--- src/rtl/adder_arbiter.sv ---
// Round-robin arbiter sharing one width-bit adder among NREQ requesters; define ADDER_ARB_OVF_EN to add res_ovf.
// Latency: a grant on edge N is visible as res_valid after edge N (one registered stage).
// Backpressure: no grant while the output holds an unaccepted result; drain and refill share an edge.
module adder_arbiter #(
    parameter int width = 32,
    parameter int NREQ  = 4
) (
    input  logic                    clk,
    input  logic                    reset,
    input  logic [NREQ-1:0]         req_valid,
    input  logic [NREQ*width-1:0]   req_a,
    input  logic [NREQ*width-1:0]   req_b,
    output logic [NREQ-1:0]         req_ready,
    output logic                    res_valid,
    input  logic                    res_ready,
    output logic [width-1:0]        res_sum,
    output logic [2:0]              res_id
`ifdef ADDER_ARB_OVF_EN
    ,
    output logic                    res_ovf
`endif
);

    logic [2:0]       ptr_q, ptr_d;
    logic             res_valid_q, res_valid_d;
    logic [width-1:0] res_sum_q, res_sum_d;
    logic [2:0]       res_id_q, res_id_d;
    logic             res_ovf_d;

    logic             can_accept;
    logic             gnt_vld;
    logic [2:0]       gnt_id;
    logic [2:0]       gnt_ptr;
    logic [NREQ-1:0]  gnt_vec;
    logic [width-1:0] a_sel, b_sel, sum_sel;

    always_comb begin
        can_accept = !res_valid_q || res_ready;
        gnt_vld    = 1'b0;
        gnt_id     = 3'd0;
        gnt_ptr    = 3'd0;
        gnt_vec    = '0;
        a_sel      = '0;
        b_sel      = '0;
        // Two passes give the circular search ptr..NREQ-1 then 0..ptr-1 with constant indices.
        for (int i = 0; i < NREQ; i++) begin
            if (!gnt_vld && i >= int'(ptr_q) && req_valid[i]) begin
                gnt_vld    = 1'b1;
                gnt_id     = 3'(i);
                gnt_ptr    = (i == NREQ - 1) ? 3'd0 : 3'(i + 1);
                gnt_vec[i] = 1'b1;
                a_sel      = req_a[i*width +: width];
                b_sel      = req_b[i*width +: width];
            end
        end
        for (int i = 0; i < NREQ; i++) begin
            if (!gnt_vld && i < int'(ptr_q) && req_valid[i]) begin
                gnt_vld    = 1'b1;
                gnt_id     = 3'(i);
                gnt_ptr    = 3'(i + 1);
                gnt_vec[i] = 1'b1;
                a_sel      = req_a[i*width +: width];
                b_sel      = req_b[i*width +: width];
            end
        end
        if (!can_accept || reset) begin
            gnt_vld = 1'b0;
            gnt_vec = '0;
        end
        sum_sel   = a_sel + b_sel;
        res_ovf_d = (a_sel[width-1] == b_sel[width-1]) && (sum_sel[width-1] != a_sel[width-1]);
    end

    always_comb begin
        ptr_d       = ptr_q;
        res_valid_d = res_valid_q;
        res_sum_d   = res_sum_q;
        res_id_d    = res_id_q;
        if (gnt_vld) begin
            ptr_d       = gnt_ptr;
            res_valid_d = 1'b1;
            res_sum_d   = sum_sel;
            res_id_d    = gnt_id;
        end else if (res_ready) begin
            res_valid_d = 1'b0;
        end
    end

    always_ff @(posedge clk) begin
        if (reset) begin
            ptr_q       <= 3'd0;
            res_valid_q <= 1'b0;
            res_sum_q   <= '0;
            res_id_q    <= 3'd0;
        end else begin
            ptr_q       <= ptr_d;
            res_valid_q <= res_valid_d;
            res_sum_q   <= res_sum_d;
            res_id_q    <= res_id_d;
        end
    end

`ifdef ADDER_ARB_OVF_EN
    logic res_ovf_q;

    always_ff @(posedge clk) begin
        if (reset) begin
            res_ovf_q <= 1'b0;
        end else if (gnt_vld) begin
            res_ovf_q <= res_ovf_d;
        end
    end

    assign res_ovf = res_ovf_q;
`else
    logic unused_ovf;
    assign unused_ovf = res_ovf_d;
`endif

    assign req_ready = gnt_vec;
    assign res_valid = res_valid_q;
    assign res_sum   = res_sum_q;
    assign res_id    = res_id_q;

endmodule

--- config.mk ---
export PLATFORM = asap7
export DESIGN_NAME = adder_arbiter
export DESIGN_NICKNAME = d
export VERILOG_FILES = /design/src/rtl/adder_arbiter.sv
export SDC_FILE = /design/constraint.sdc
export NUM_CORES = 1
export LEC_CHECK = 0
export BUFFER_PORTS_ARGS = -buffer_cell BUFx3_ASAP7_75t_R
export CORE_AREA = 1 1 19.9 14.4
export CORNER = WC
export DETAILED_ROUTE_END_ITERATION = 10
export DIE_AREA = 0 0 20.9 15.4
export PLACE_DENSITY = 0.66
export SLEW_MARGIN = 5
export SYNTH_ARGS = -nofsm -noshare
export SYNTH_HDL_FRONTEND = slang
export SYNTH_SLANG_ARGS = --single-unit
--- constraint.sdc ---
# times in ps, capacitances in fF
create_clock -name clk -period 2920 [get_ports clk]
set_input_delay 584 -clock clk [delete_from_list [all_inputs] [get_ports clk]]
set_output_delay 584 -clock clk [all_outputs]
set_load 5 [all_outputs]
==> metrics.txt, run 1 <==
GRT overflow=0; Seq cells post-synth=38; Reg2Reg Depth=13; GRT Overall Usage=between 10% and 20%; Seq pwr share=between 10% and 20%; worst-margin pin slew=roughly 260 ps; Synth Flop Type=DFFHQNx1; worst reg2reg setup slack=about 1900 ps; Setup crit end kind=output port; most frequent cell on the critical path=BUFx3; skew final=5.036 ps; maximum vdd drop=between 0.3 and 0.4 mV; M3 WL post-DR=about 1200 microns; Net Switching=around 0.000066 W; RSZ-0062 raised after global routing=false; yosys warns=1; WP buf/inv=2; WHS Path Cells=1; final setup fails=0; WL M4=approximately 460 microns; routed via count=9561; Clock Tree Buf Depth=2; top cell type's share of synthesized area=between 10% and 20%; largest net degree at the start of global routing=45; relative slew slack=between 10% and 20%; DRT iter0 DRCs=326; reg2reg start=ptr_q[2]; largest family of logic cells by synthesized area=compound AO/OA/AOI/OAI gates; post-synthesis simple-gate area fraction=~22%; Die ar.=~320 sq um; H-tree depth=2; Post-DRT Antenna Nets=0; Placement Cell Area=between 100 and 150 sq um; ANT cells=0; Post-CTS Setup Repair Bufs=0; Slowest-stage cell, CP=OR2x2; Comb pwr share=between 70% and 80%; largest stage delay on the critical path=around 130 ps; xor-xnor portion of the synthesized cell area=under 10%; Leak=1436 nW; Worst R2R End=res_sum[29]; TritonRoute pass-1 iters=4; Fin. Hold Viols=0; Crit path required time=about 2300 ps; Synth cell types=39; detailed-route wire length=about 3200 microns; HP Class=reg -> reg; WL M2=roughly 1300 microns; clock sinks=38; IO Count=between 300 and 400; Top delay family on crit path=simple AND/OR/NAND/NOR gates; Final Critical Period=between 1500 and 2000 ps; CTS tree=built; post-synthesis async set-or-reset flop share=0%; hpwl dp=between 2000 and 3000 microns; vias per std cell=8.387; Initial Utilization=about two fifths; DR WL/cell=roughly 2.8 microns; CTS Buf Count=5; post-route DRC violation count=0; clock transition at the registers of the reported paths=38 ps; cts hold-fix bufs=0; cell count after synthesis=between 700 and 800; Setup CP Type=in -> out; status=finished clean; CP max FO=38; sequential element share of the synthesized area=11.60%; crit path DAT=1050 ps; Syn Std Cell Area=between 90 and 100 sq um; PD cells=roughly 1200 nW/um^2; crit start category=input pin; Routability Congestion=approximately 0.63; synthesized net count=1059; Syn Area/Cell=0.1201 sq um; Syn-to-layout area delta=26.15%; Core Box Area=approximately 250 sq um; Cell Int Power=about 0.000082 W; max-slew violation count=0; Clk pwr share=under 10%; commonest non-fill, non-tap cell in the layout=BUFx3; share of cells above drive strength 1=a little under three fifths; area share of fa/ha/maj cells after synthesis=just over 4%; die width=around 21 microns; final standard cell area without fillers=between 100 and 150 sq um; period utilization=a little under three fifths; root buffer cell=BUFx4; first-pass GRT wire length=about 4700 microns; worst skew pair latency=82 ps; max cap viols=0; vias in the first global route=about 8500; critical path, cell by cell=BUFx3 -> AOI211x1 -> OA21x2 -> OR2x2 -> AND2x2 -> BUFx3; I/O Buffers=around 300; Sw Share=~44%; layout net count=about 1300; Yosys top cell by area=DFFHQNx1; Hold EP=res_sum[29]; Die Height=15.40 microns; post-route setup TNS=0 ps; most frequent cells in the layout=BUFx3 (304), AND2x2 (79), AO21x1 (62); complex-gate fraction of the synthesized area=45.66%; FP Rows=49; Post-CTS Resized=0; HP Start=res_sum[29]; leading post-synthesis cells by cell area=DFFHQNx1 (12%), AND2x2 (7.2%), AO21x1 (5.9%); Fmax=0.6120 GHz
power groups by stage:
stage,clock network [W],logic (W),registers [W]
global placement,0,0.000118,0.0000245
detailed placement,0,0.000118,0.0000244
floorplan,0,0.0000961,0.0000238
CTS,0.00000802,0.000119,0.0000238
global route,0.00000844,0.000124,0.0000242
finish,0.00000789,0.000119,0.0000238
synthesized netlist by cell type, types with 11 or more instances:
cell,count
AND2x2,79
AND3x1,15
AND4x1,17
AO211x2,11
AO21x1,64
AO221x1,38
AO222x2,27
AO22x1,19
AO32x1,21
AOI221x1,25
AOI22x1,12
BUFx2,47
BUFx3,15
DFFHQNx1,38
INVx1,55
MAJx2,28
NAND2x1,60
OA211x2,11
OA21x2,34
OAI21x1,20
OR2x2,19
OR3x1,28
XNOR2x2,20
XOR2x2,26
state kept, by name, summed over array words and instances (netlist names):
signal,flops
res_sum,32
ptr_q,3
res_valid,1
res_id,2
per-layer routing:
metal	vias up	GRT usage, %	part of all wire [%]
M1	3524	-	-
M2	4959	29.82	40
M3	848	17.74	38
M4	226	4.914	14
M5	4	4.820	7.4
M6	0	0	0
M7	-	0	0
cell families after synthesis:
group	Yosys count
compound gates	319
xor+xnor	49
fa+ha+maj	29
buf+inv	122
flops	38
other cells	1
simple gates	237
worst max path at each step:
stage                      start            to  slack (ps)  depth (start not counted)
floorplan           req_valid[1]  req_ready[1]        1382                          8
global placement    req_valid[0]  req_ready[3]        1302                          6
detailed placement  req_valid[0]  req_ready[3]        1291                          6
CTS                 req_valid[0]  req_ready[3]        1291                          6
global route        req_valid[0]  req_ready[3]        1273                          6
finish              req_valid[0]  req_ready[3]        1286                          6
area by class of cell:
type	count	area (sq um)
fill	1366	128.8
sequential	38	11.08
clock buffer	6	0.6269
tap	98	2.858
timing repair buffer	306	26.74
multi-input combinational	634	76.59
tie	1	0.04374
inverter	55	2.406
clock inverter	2	0.1458
stage by stage:
step                util, %  hold WS, ps  worst slack [ps]  cells  power (W)
finish                48.32        78.42              1286   1140  0.0001504
global route          48.32        80.92              1273   1140  0.0001563
global placement      48.01        77.19              1302   1132  0.0001425
floorplan                 -        74.55              1382    795  0.0001199
detailed placement    48.01        78.53              1291   1132  0.0001428
CTS                   48.32        78.75              1291   1140  0.0001504
Note: power is estimated with default switching activity, not from simulation.
==> inputs of run 2 (changes only) <==
Clock period 2920 ps to 1640 ps, I/O delays scaled along.
==> run 2 against run 1 <==
  * Global-route usage is 0.12 points lower
  * Register-to-register slack got worse by 1300 ps
  * Sequential power up 78%
  * Largest cell class unchanged
  * Worst hold slack improved by 7.6 ps
  * Sequential cell count did not move
  * Power up 78%
  * Critical path depth up 9
  * Via count is 0.85% lower
  * Wire length decreased by 1.5%
==> metrics.txt, run 2 (synthesis results as in run 1) <==
status=finished clean; HP Class=reg -> reg; Core Box Area=249.3 sq um (unchanged); Final WS setup=457.5 ps (-828.4 ps); clock sinks=38 (unchanged); CP max FO=38 (unchanged); cts hold-fix bufs=0 (unchanged); pre-CTS setup slack=366.1 ps (-925.1 ps); Syn-to-layout area delta=26.24% (about the same); DR WL/cell=2.763 microns (-1.6%); crit start category=input pin; post-route DRC violation count=0 (unchanged); vias in the first global route=8464 (-0.071%); Final Critical Period=1182 ps; clock transition at the registers of the reported paths=40 ps (+2 ps); WL M2=1311 microns (+1.3%); FP Rows=49 (unchanged); Leak=1438 nW (+0.15%); ANT cells=0 (unchanged); DRT iter0 DRCs=259 (-21%); worst skew pair latency=86 ps (+4 ps); TritonRoute pass-1 iters=4 (unchanged); layout net count=1306 (+0.077%); vias per std cell=8.309 (-0.93%); Routability Congestion=0.6258 (-0.18%); GRT overflow=0 (unchanged); Reg2Reg Depth=13 (unchanged); PD cells=2215 nW/um^2 (+77%); hpwl dp=2635 microns (-1.0%); Fin. Hold Viols=0 (unchanged); Post-CTS Resized=0 (unchanged); placed insts=1133 (+0.088%); first-pass GRT wire length=4649 microns (-0.85%); die width=20.90 microns (unchanged); IO Count=303 (unchanged); flip-flop count of the largest register after layout=32 (unchanged); H-tree depth=2 (unchanged); worst-margin pin slew=210.8 ps (-45.70 ps); skew final=7.262 ps (+2.226 ps); CTS tree=built; Layout Cells excl Fill=1141 (+0.088%); final standard cell area without fillers=120.6 sq um (about the same); Setup CP Type=in -> reg; WL M4=439 microns (-5.2%); I/O Buffers=301 (unchanged); final setup fails=0 (unchanged); post-route setup TNS=0 ps (unchanged); maximum vdd drop=0.6684 mV (+100%); Initial Utilization=38.31% (unchanged); crit path DAT=1247 ps (+197 ps); Die ar.=321.9 sq um (unchanged); Placement Cell Area=119.8 sq um (about the same); relative slew slack=34.12% (+14 points); CP Launch Point=req_valid[0]; Post-DRT Antenna Nets=0 (unchanged); CTS Buf Count=5 (unchanged); Setup crit end kind=register; routed via count=9480 (-0.85%); worst reg2reg setup slack=590 ps (-1264 ps); Crit path required time=1704 ps (-632 ps); Fill cells=1350 (-1.2%); Worst R2R End=res_sum[18]; root buffer cell=BUFx4; max cap viols=0 (unchanged); Fmax=~0.85 GHz; Die Height=15.40 microns (unchanged); reg2reg start=ptr_q[2]; detailed-route wire length=3153 microns (-1.5%); Clock Tree Buf Depth=2 (unchanged); GRT Overall Usage=11.41% (-0.12 points); RSZ-0062 raised after global routing=false; most frequent cells in the layout=BUFx3 (303), AND2x2 (79), AO21x1 (62); max-slew violation count=0 (unchanged); commonest non-fill, non-tap cell in the layout=BUFx3; share of cells above drive strength 1=56.86% (about the same); Setup crit end=res_sum[18]; M3 WL post-DR=1134 microns (-6.0%); Post-CTS Setup Repair Bufs=0 (unchanged); largest net degree at the start of global routing=46 (+2.2%); period utilization=roughly 72%
## run 2: stage by stage
stage / power (W) / utilization [%] / hold WS [ps]
3_5_place_dp: 0.0002529 / 48.06 / 85.73
6_report: 0.0002670 / 48.36 / 85.97
2_1_floorplan: 0.0002127 / - / 74.55
5_1_grt: 0.0002775 / 48.36 / 89.69
4_1_cts: 0.0002668 / 48.36 / 85.77
3_3_place_gp: 0.0002526 / 48.06 / 86.28
## run 2: final cells by class
type                            count  area (sq um)  area share, %
Clock inverter                      3        0.2479         0.2056
Multi-Input combinational cell    634         76.59          63.52
Timing Repair Buffer              307         26.84          22.26
Inverter                           55         2.406          1.995
Tie cell                            1       0.04374        0.03628
Sequential cell                    38         11.08          9.190
Tap cell                           98         2.858          2.370
Clock buffer                        5        0.5103         0.4232
## run 2: how the worst min path moves through the flow
stage               slack, ps          end        start  cells past startpoint
CTS                        86  res_sum[29]  res_sum[29]                      1
global route               90  res_sum[29]  res_sum[29]                      1
global placement           86  res_sum[29]  res_sum[29]                      1
finish                     86  res_sum[29]  res_sum[29]                      1
floorplan                  75  res_sum[29]  res_sum[29]                      1
detailed placement         86  res_sum[29]  res_sum[29]                      1
## run 2: routing by layer
layer / vias up / track usage (%) / share of wire [%]
M1: 3525 / - / -
M7: - / 0 / 0
M2: 4903 / 29.46 / 42
M6: 0 / 0 / 0
M3: 814 / 17.03 / 36
M4: 238 / 4.914 / 14
M5: 0 / 5.460 / 8.5
## run 2: worst max-delay path: stages
cell and delay [ps]:
BUFx3 46, AOI211x1 64, OA21x2 109, OR2x2 128, AO222x2 98, OA221x2 64
FAx1 33, INVx1 28, MAJx2 44, MAJx2 51, AO21x1 50, AO21x1 60
AO21x1 48, XOR2x2 51, AO32x1 35
## run 2: report_power, final
group	switching (W)	internal, W
sequential	0.00000441	0.0000379
combinational	0.000106	0.000103
clock	0.00000947	0.00000508
==> inputs of run 3 (changes only) <==
Settings changed: PLACE_DENSITY 0.66 to 0.69.
Clock period 1640 ps to 950 ps, I/O delays scaled along.
==> run 3 against run 2 <==
  * Die area did not move
  * Final area increased by 2.2%
  * Register-to-register slack worse by 520 ps
  * Critical endpoint is now res_sum[25]
==> metrics.txt, run 3 (synthesis results as in run 1) <==
Placement Cell Area=122.4 sq um (+2.2%); root buffer cell=BUFx4; crit start category=register; Leak=1492 nW (+3.7%); Layout Cells excl Fill=1173 (+2.8%); worst reg2reg setup slack=72 ps (-518 ps); vias per std cell=8.343 (+0.41%); M3 WL post-DR=1236 microns (+9.0%); Core Box Area=249.3 sq um (unchanged); WL M4=507 microns (+15%); CP Launch Point=ptr_q[2]; Die Height=15.40 microns (unchanged); final setup fails=0 (unchanged); WL M2=1275 microns (-2.7%); max cap viols=0 (unchanged); routed via count=9786 (+3.2%); PD cells=3791 nW/um^2 (+71%); Setup CP Type=reg -> reg; hpwl dp=2773 microns (+5.3%); HP Class=reg -> reg; Worst R2R End=res_sum[25]; largest net degree at the start of global routing=45 (-2.2%); most frequent cells in the layout=BUFx3 (305), AND2x2 (79), AO21x1 (61); CTS tree=built; GRT Overall Usage=11.68% (+0.27 points); vias in the first global route=8727 (+3.1%); post-route setup TNS=0 ps (unchanged); final standard cell area without fillers=123.2 sq um (+2.2%); Fill cells=1289 (-4.5%); worst skew pair latency=86 ps (about the same); Routability Congestion=0.6385 (+2.0%); CTS Buf Count=5 (unchanged); Reg area=11.08 sq um (unchanged); crit path DAT=946 ps (-300 ps); DR WL/cell=2.767 microns (+0.14%); Fin. Hold Viols=0 (unchanged); Crit path required time=1018 ps (-686 ps); worst-margin pin slew=255.9 ps (+45.08 ps); DRT iter0 DRCs=216 (-17%); relative slew slack=20.03% (-14 points); Post-CTS Resized=0 (unchanged); skew final=6.469 ps (-0.7932 ps); Clock Tree Buf Depth=2 (unchanged); I/O Buffers=301 (unchanged); Setup crit end kind=register; flip-flop count of the largest register after layout=32 (unchanged); commonest non-fill, non-tap cell in the layout=BUFx3; Post-CTS Setup Repair Bufs=0 (unchanged); RSZ-0062 raised after global routing=false; Fmax=roughly 1.1 GHz; Reg2Reg Depth=13 (unchanged); reg2reg start=ptr_q[2]; ANT cells=0 (unchanged); die width=20.90 microns (unchanged); maximum vdd drop=1.135 mV (+70%); Setup crit end=res_sum[25]; clock transition at the registers of the reported paths=43 ps (+3 ps); placed insts=1165 (+2.8%); period utilization=between 90% and 100%; max-slew violation count=0 (unchanged); Die ar.=321.9 sq um (unchanged); GRT overflow=0 (unchanged); Syn-to-layout area delta=28.99%; Initial Utilization=38.31% (unchanged); clock sinks=38 (unchanged); Post-DRT Antenna Nets=0 (unchanged); footprint of the multi-input gates=76.60 sq um (about the same); TritonRoute pass-1 iters=4 (unchanged); first-pass GRT wire length=4758 microns (+2.3%); H-tree depth=2 (unchanged); IO Count=303 (unchanged); Final Critical Period=roughly 900 ps; detailed-route wire length=3246 microns (+2.9%); CP max FO=20 (-47%); cts hold-fix bufs=0 (unchanged); status=finished clean; share of cells above drive strength 1=58.23% (+1.4 points); post-route DRC violation count=0 (unchanged); FP Rows=49 (unchanged); layout net count=1338 (+2.5%)
-- run 3: cell types whose count changed in the layout (fill, tap and decap cells not counted), sizes merged --
cell and change:
BUF +32
-- run 3: final cells by class --
cell class              instances  share of cell area [%]
tie cells                       1                 0.03550
well taps                      98                   2.320
inverters                      55                   1.953
multi-input cells             634                   62.18
clock inverters                 3                  0.2012
flip-flops and latches         38                   8.994
clock buffers                   5                  0.4142
repair buffers                339                   23.91
-- run 3: how the worst min path moves through the flow --
stage	slack, ps	to	start	cells after the start
2_1_floorplan	75	res_sum[29]	res_sum[29]	1
3_3_place_gp	86	res_sum[29]	res_sum[29]	1
3_5_place_dp	86	res_sum[29]	res_sum[29]	1
4_1_cts	87	res_sum[29]	res_sum[29]	1
5_1_grt	93	res_sum[29]	res_sum[29]	1
6_report	88	res_sum[29]	res_sum[29]	1
-- run 3: layer usage --
layer  share of wire (%)  vias to the layer above  GRT usage [%]
M6                     0                        2              0
M1                     -                     3590              -
M5                   7.0                        2          4.707
M4                    16                      226          5.691
M7                     0                        -              0
M2                    39                     5044          29.34
M3                    38                      922          18.26
-- run 3: report_power, final --
part / switching, W / leakage (nW) / internal [W]
combinational: 0.000185 / 1370 / 0.000184
clock: 0.0000152 / 12.1 / 0.00000874
sequential: 0.00000760 / 109 / 0.0000654
-- run 3: critical path: stages, from the launching register on --
cell and delay [ps]:
DFFHQNx1 144, INVx1 64, AND5x1 67, OR2x2 52, BUFx3 51, AO222x2 71, AO21x1 45, XOR2x2 65
AND4x1 46, AO221x1 57, AO21x1 56, AND4x1 61, OA211x2 42, OR2x2 29
-- run 3: metrics by stage --
step / hold WS [ps] / utilization, % / total power (W) / worst slack (ps)
2_1_floorplan: 74.55 / - / 0.0003666 / 3.618
4_1_cts: 86.56 / 49.41 / 0.0004659 / 83.01
6_report: 87.74 / 49.41 / 0.0004670 / 71.99
5_1_grt: 93.24 / 49.41 / 0.0004842 / 48.95
3_5_place_dp: 86.47 / 49.11 / 0.0004430 / 9.020
3_3_place_gp: 85.63 / 49.11 / 0.0004423 / 12.14
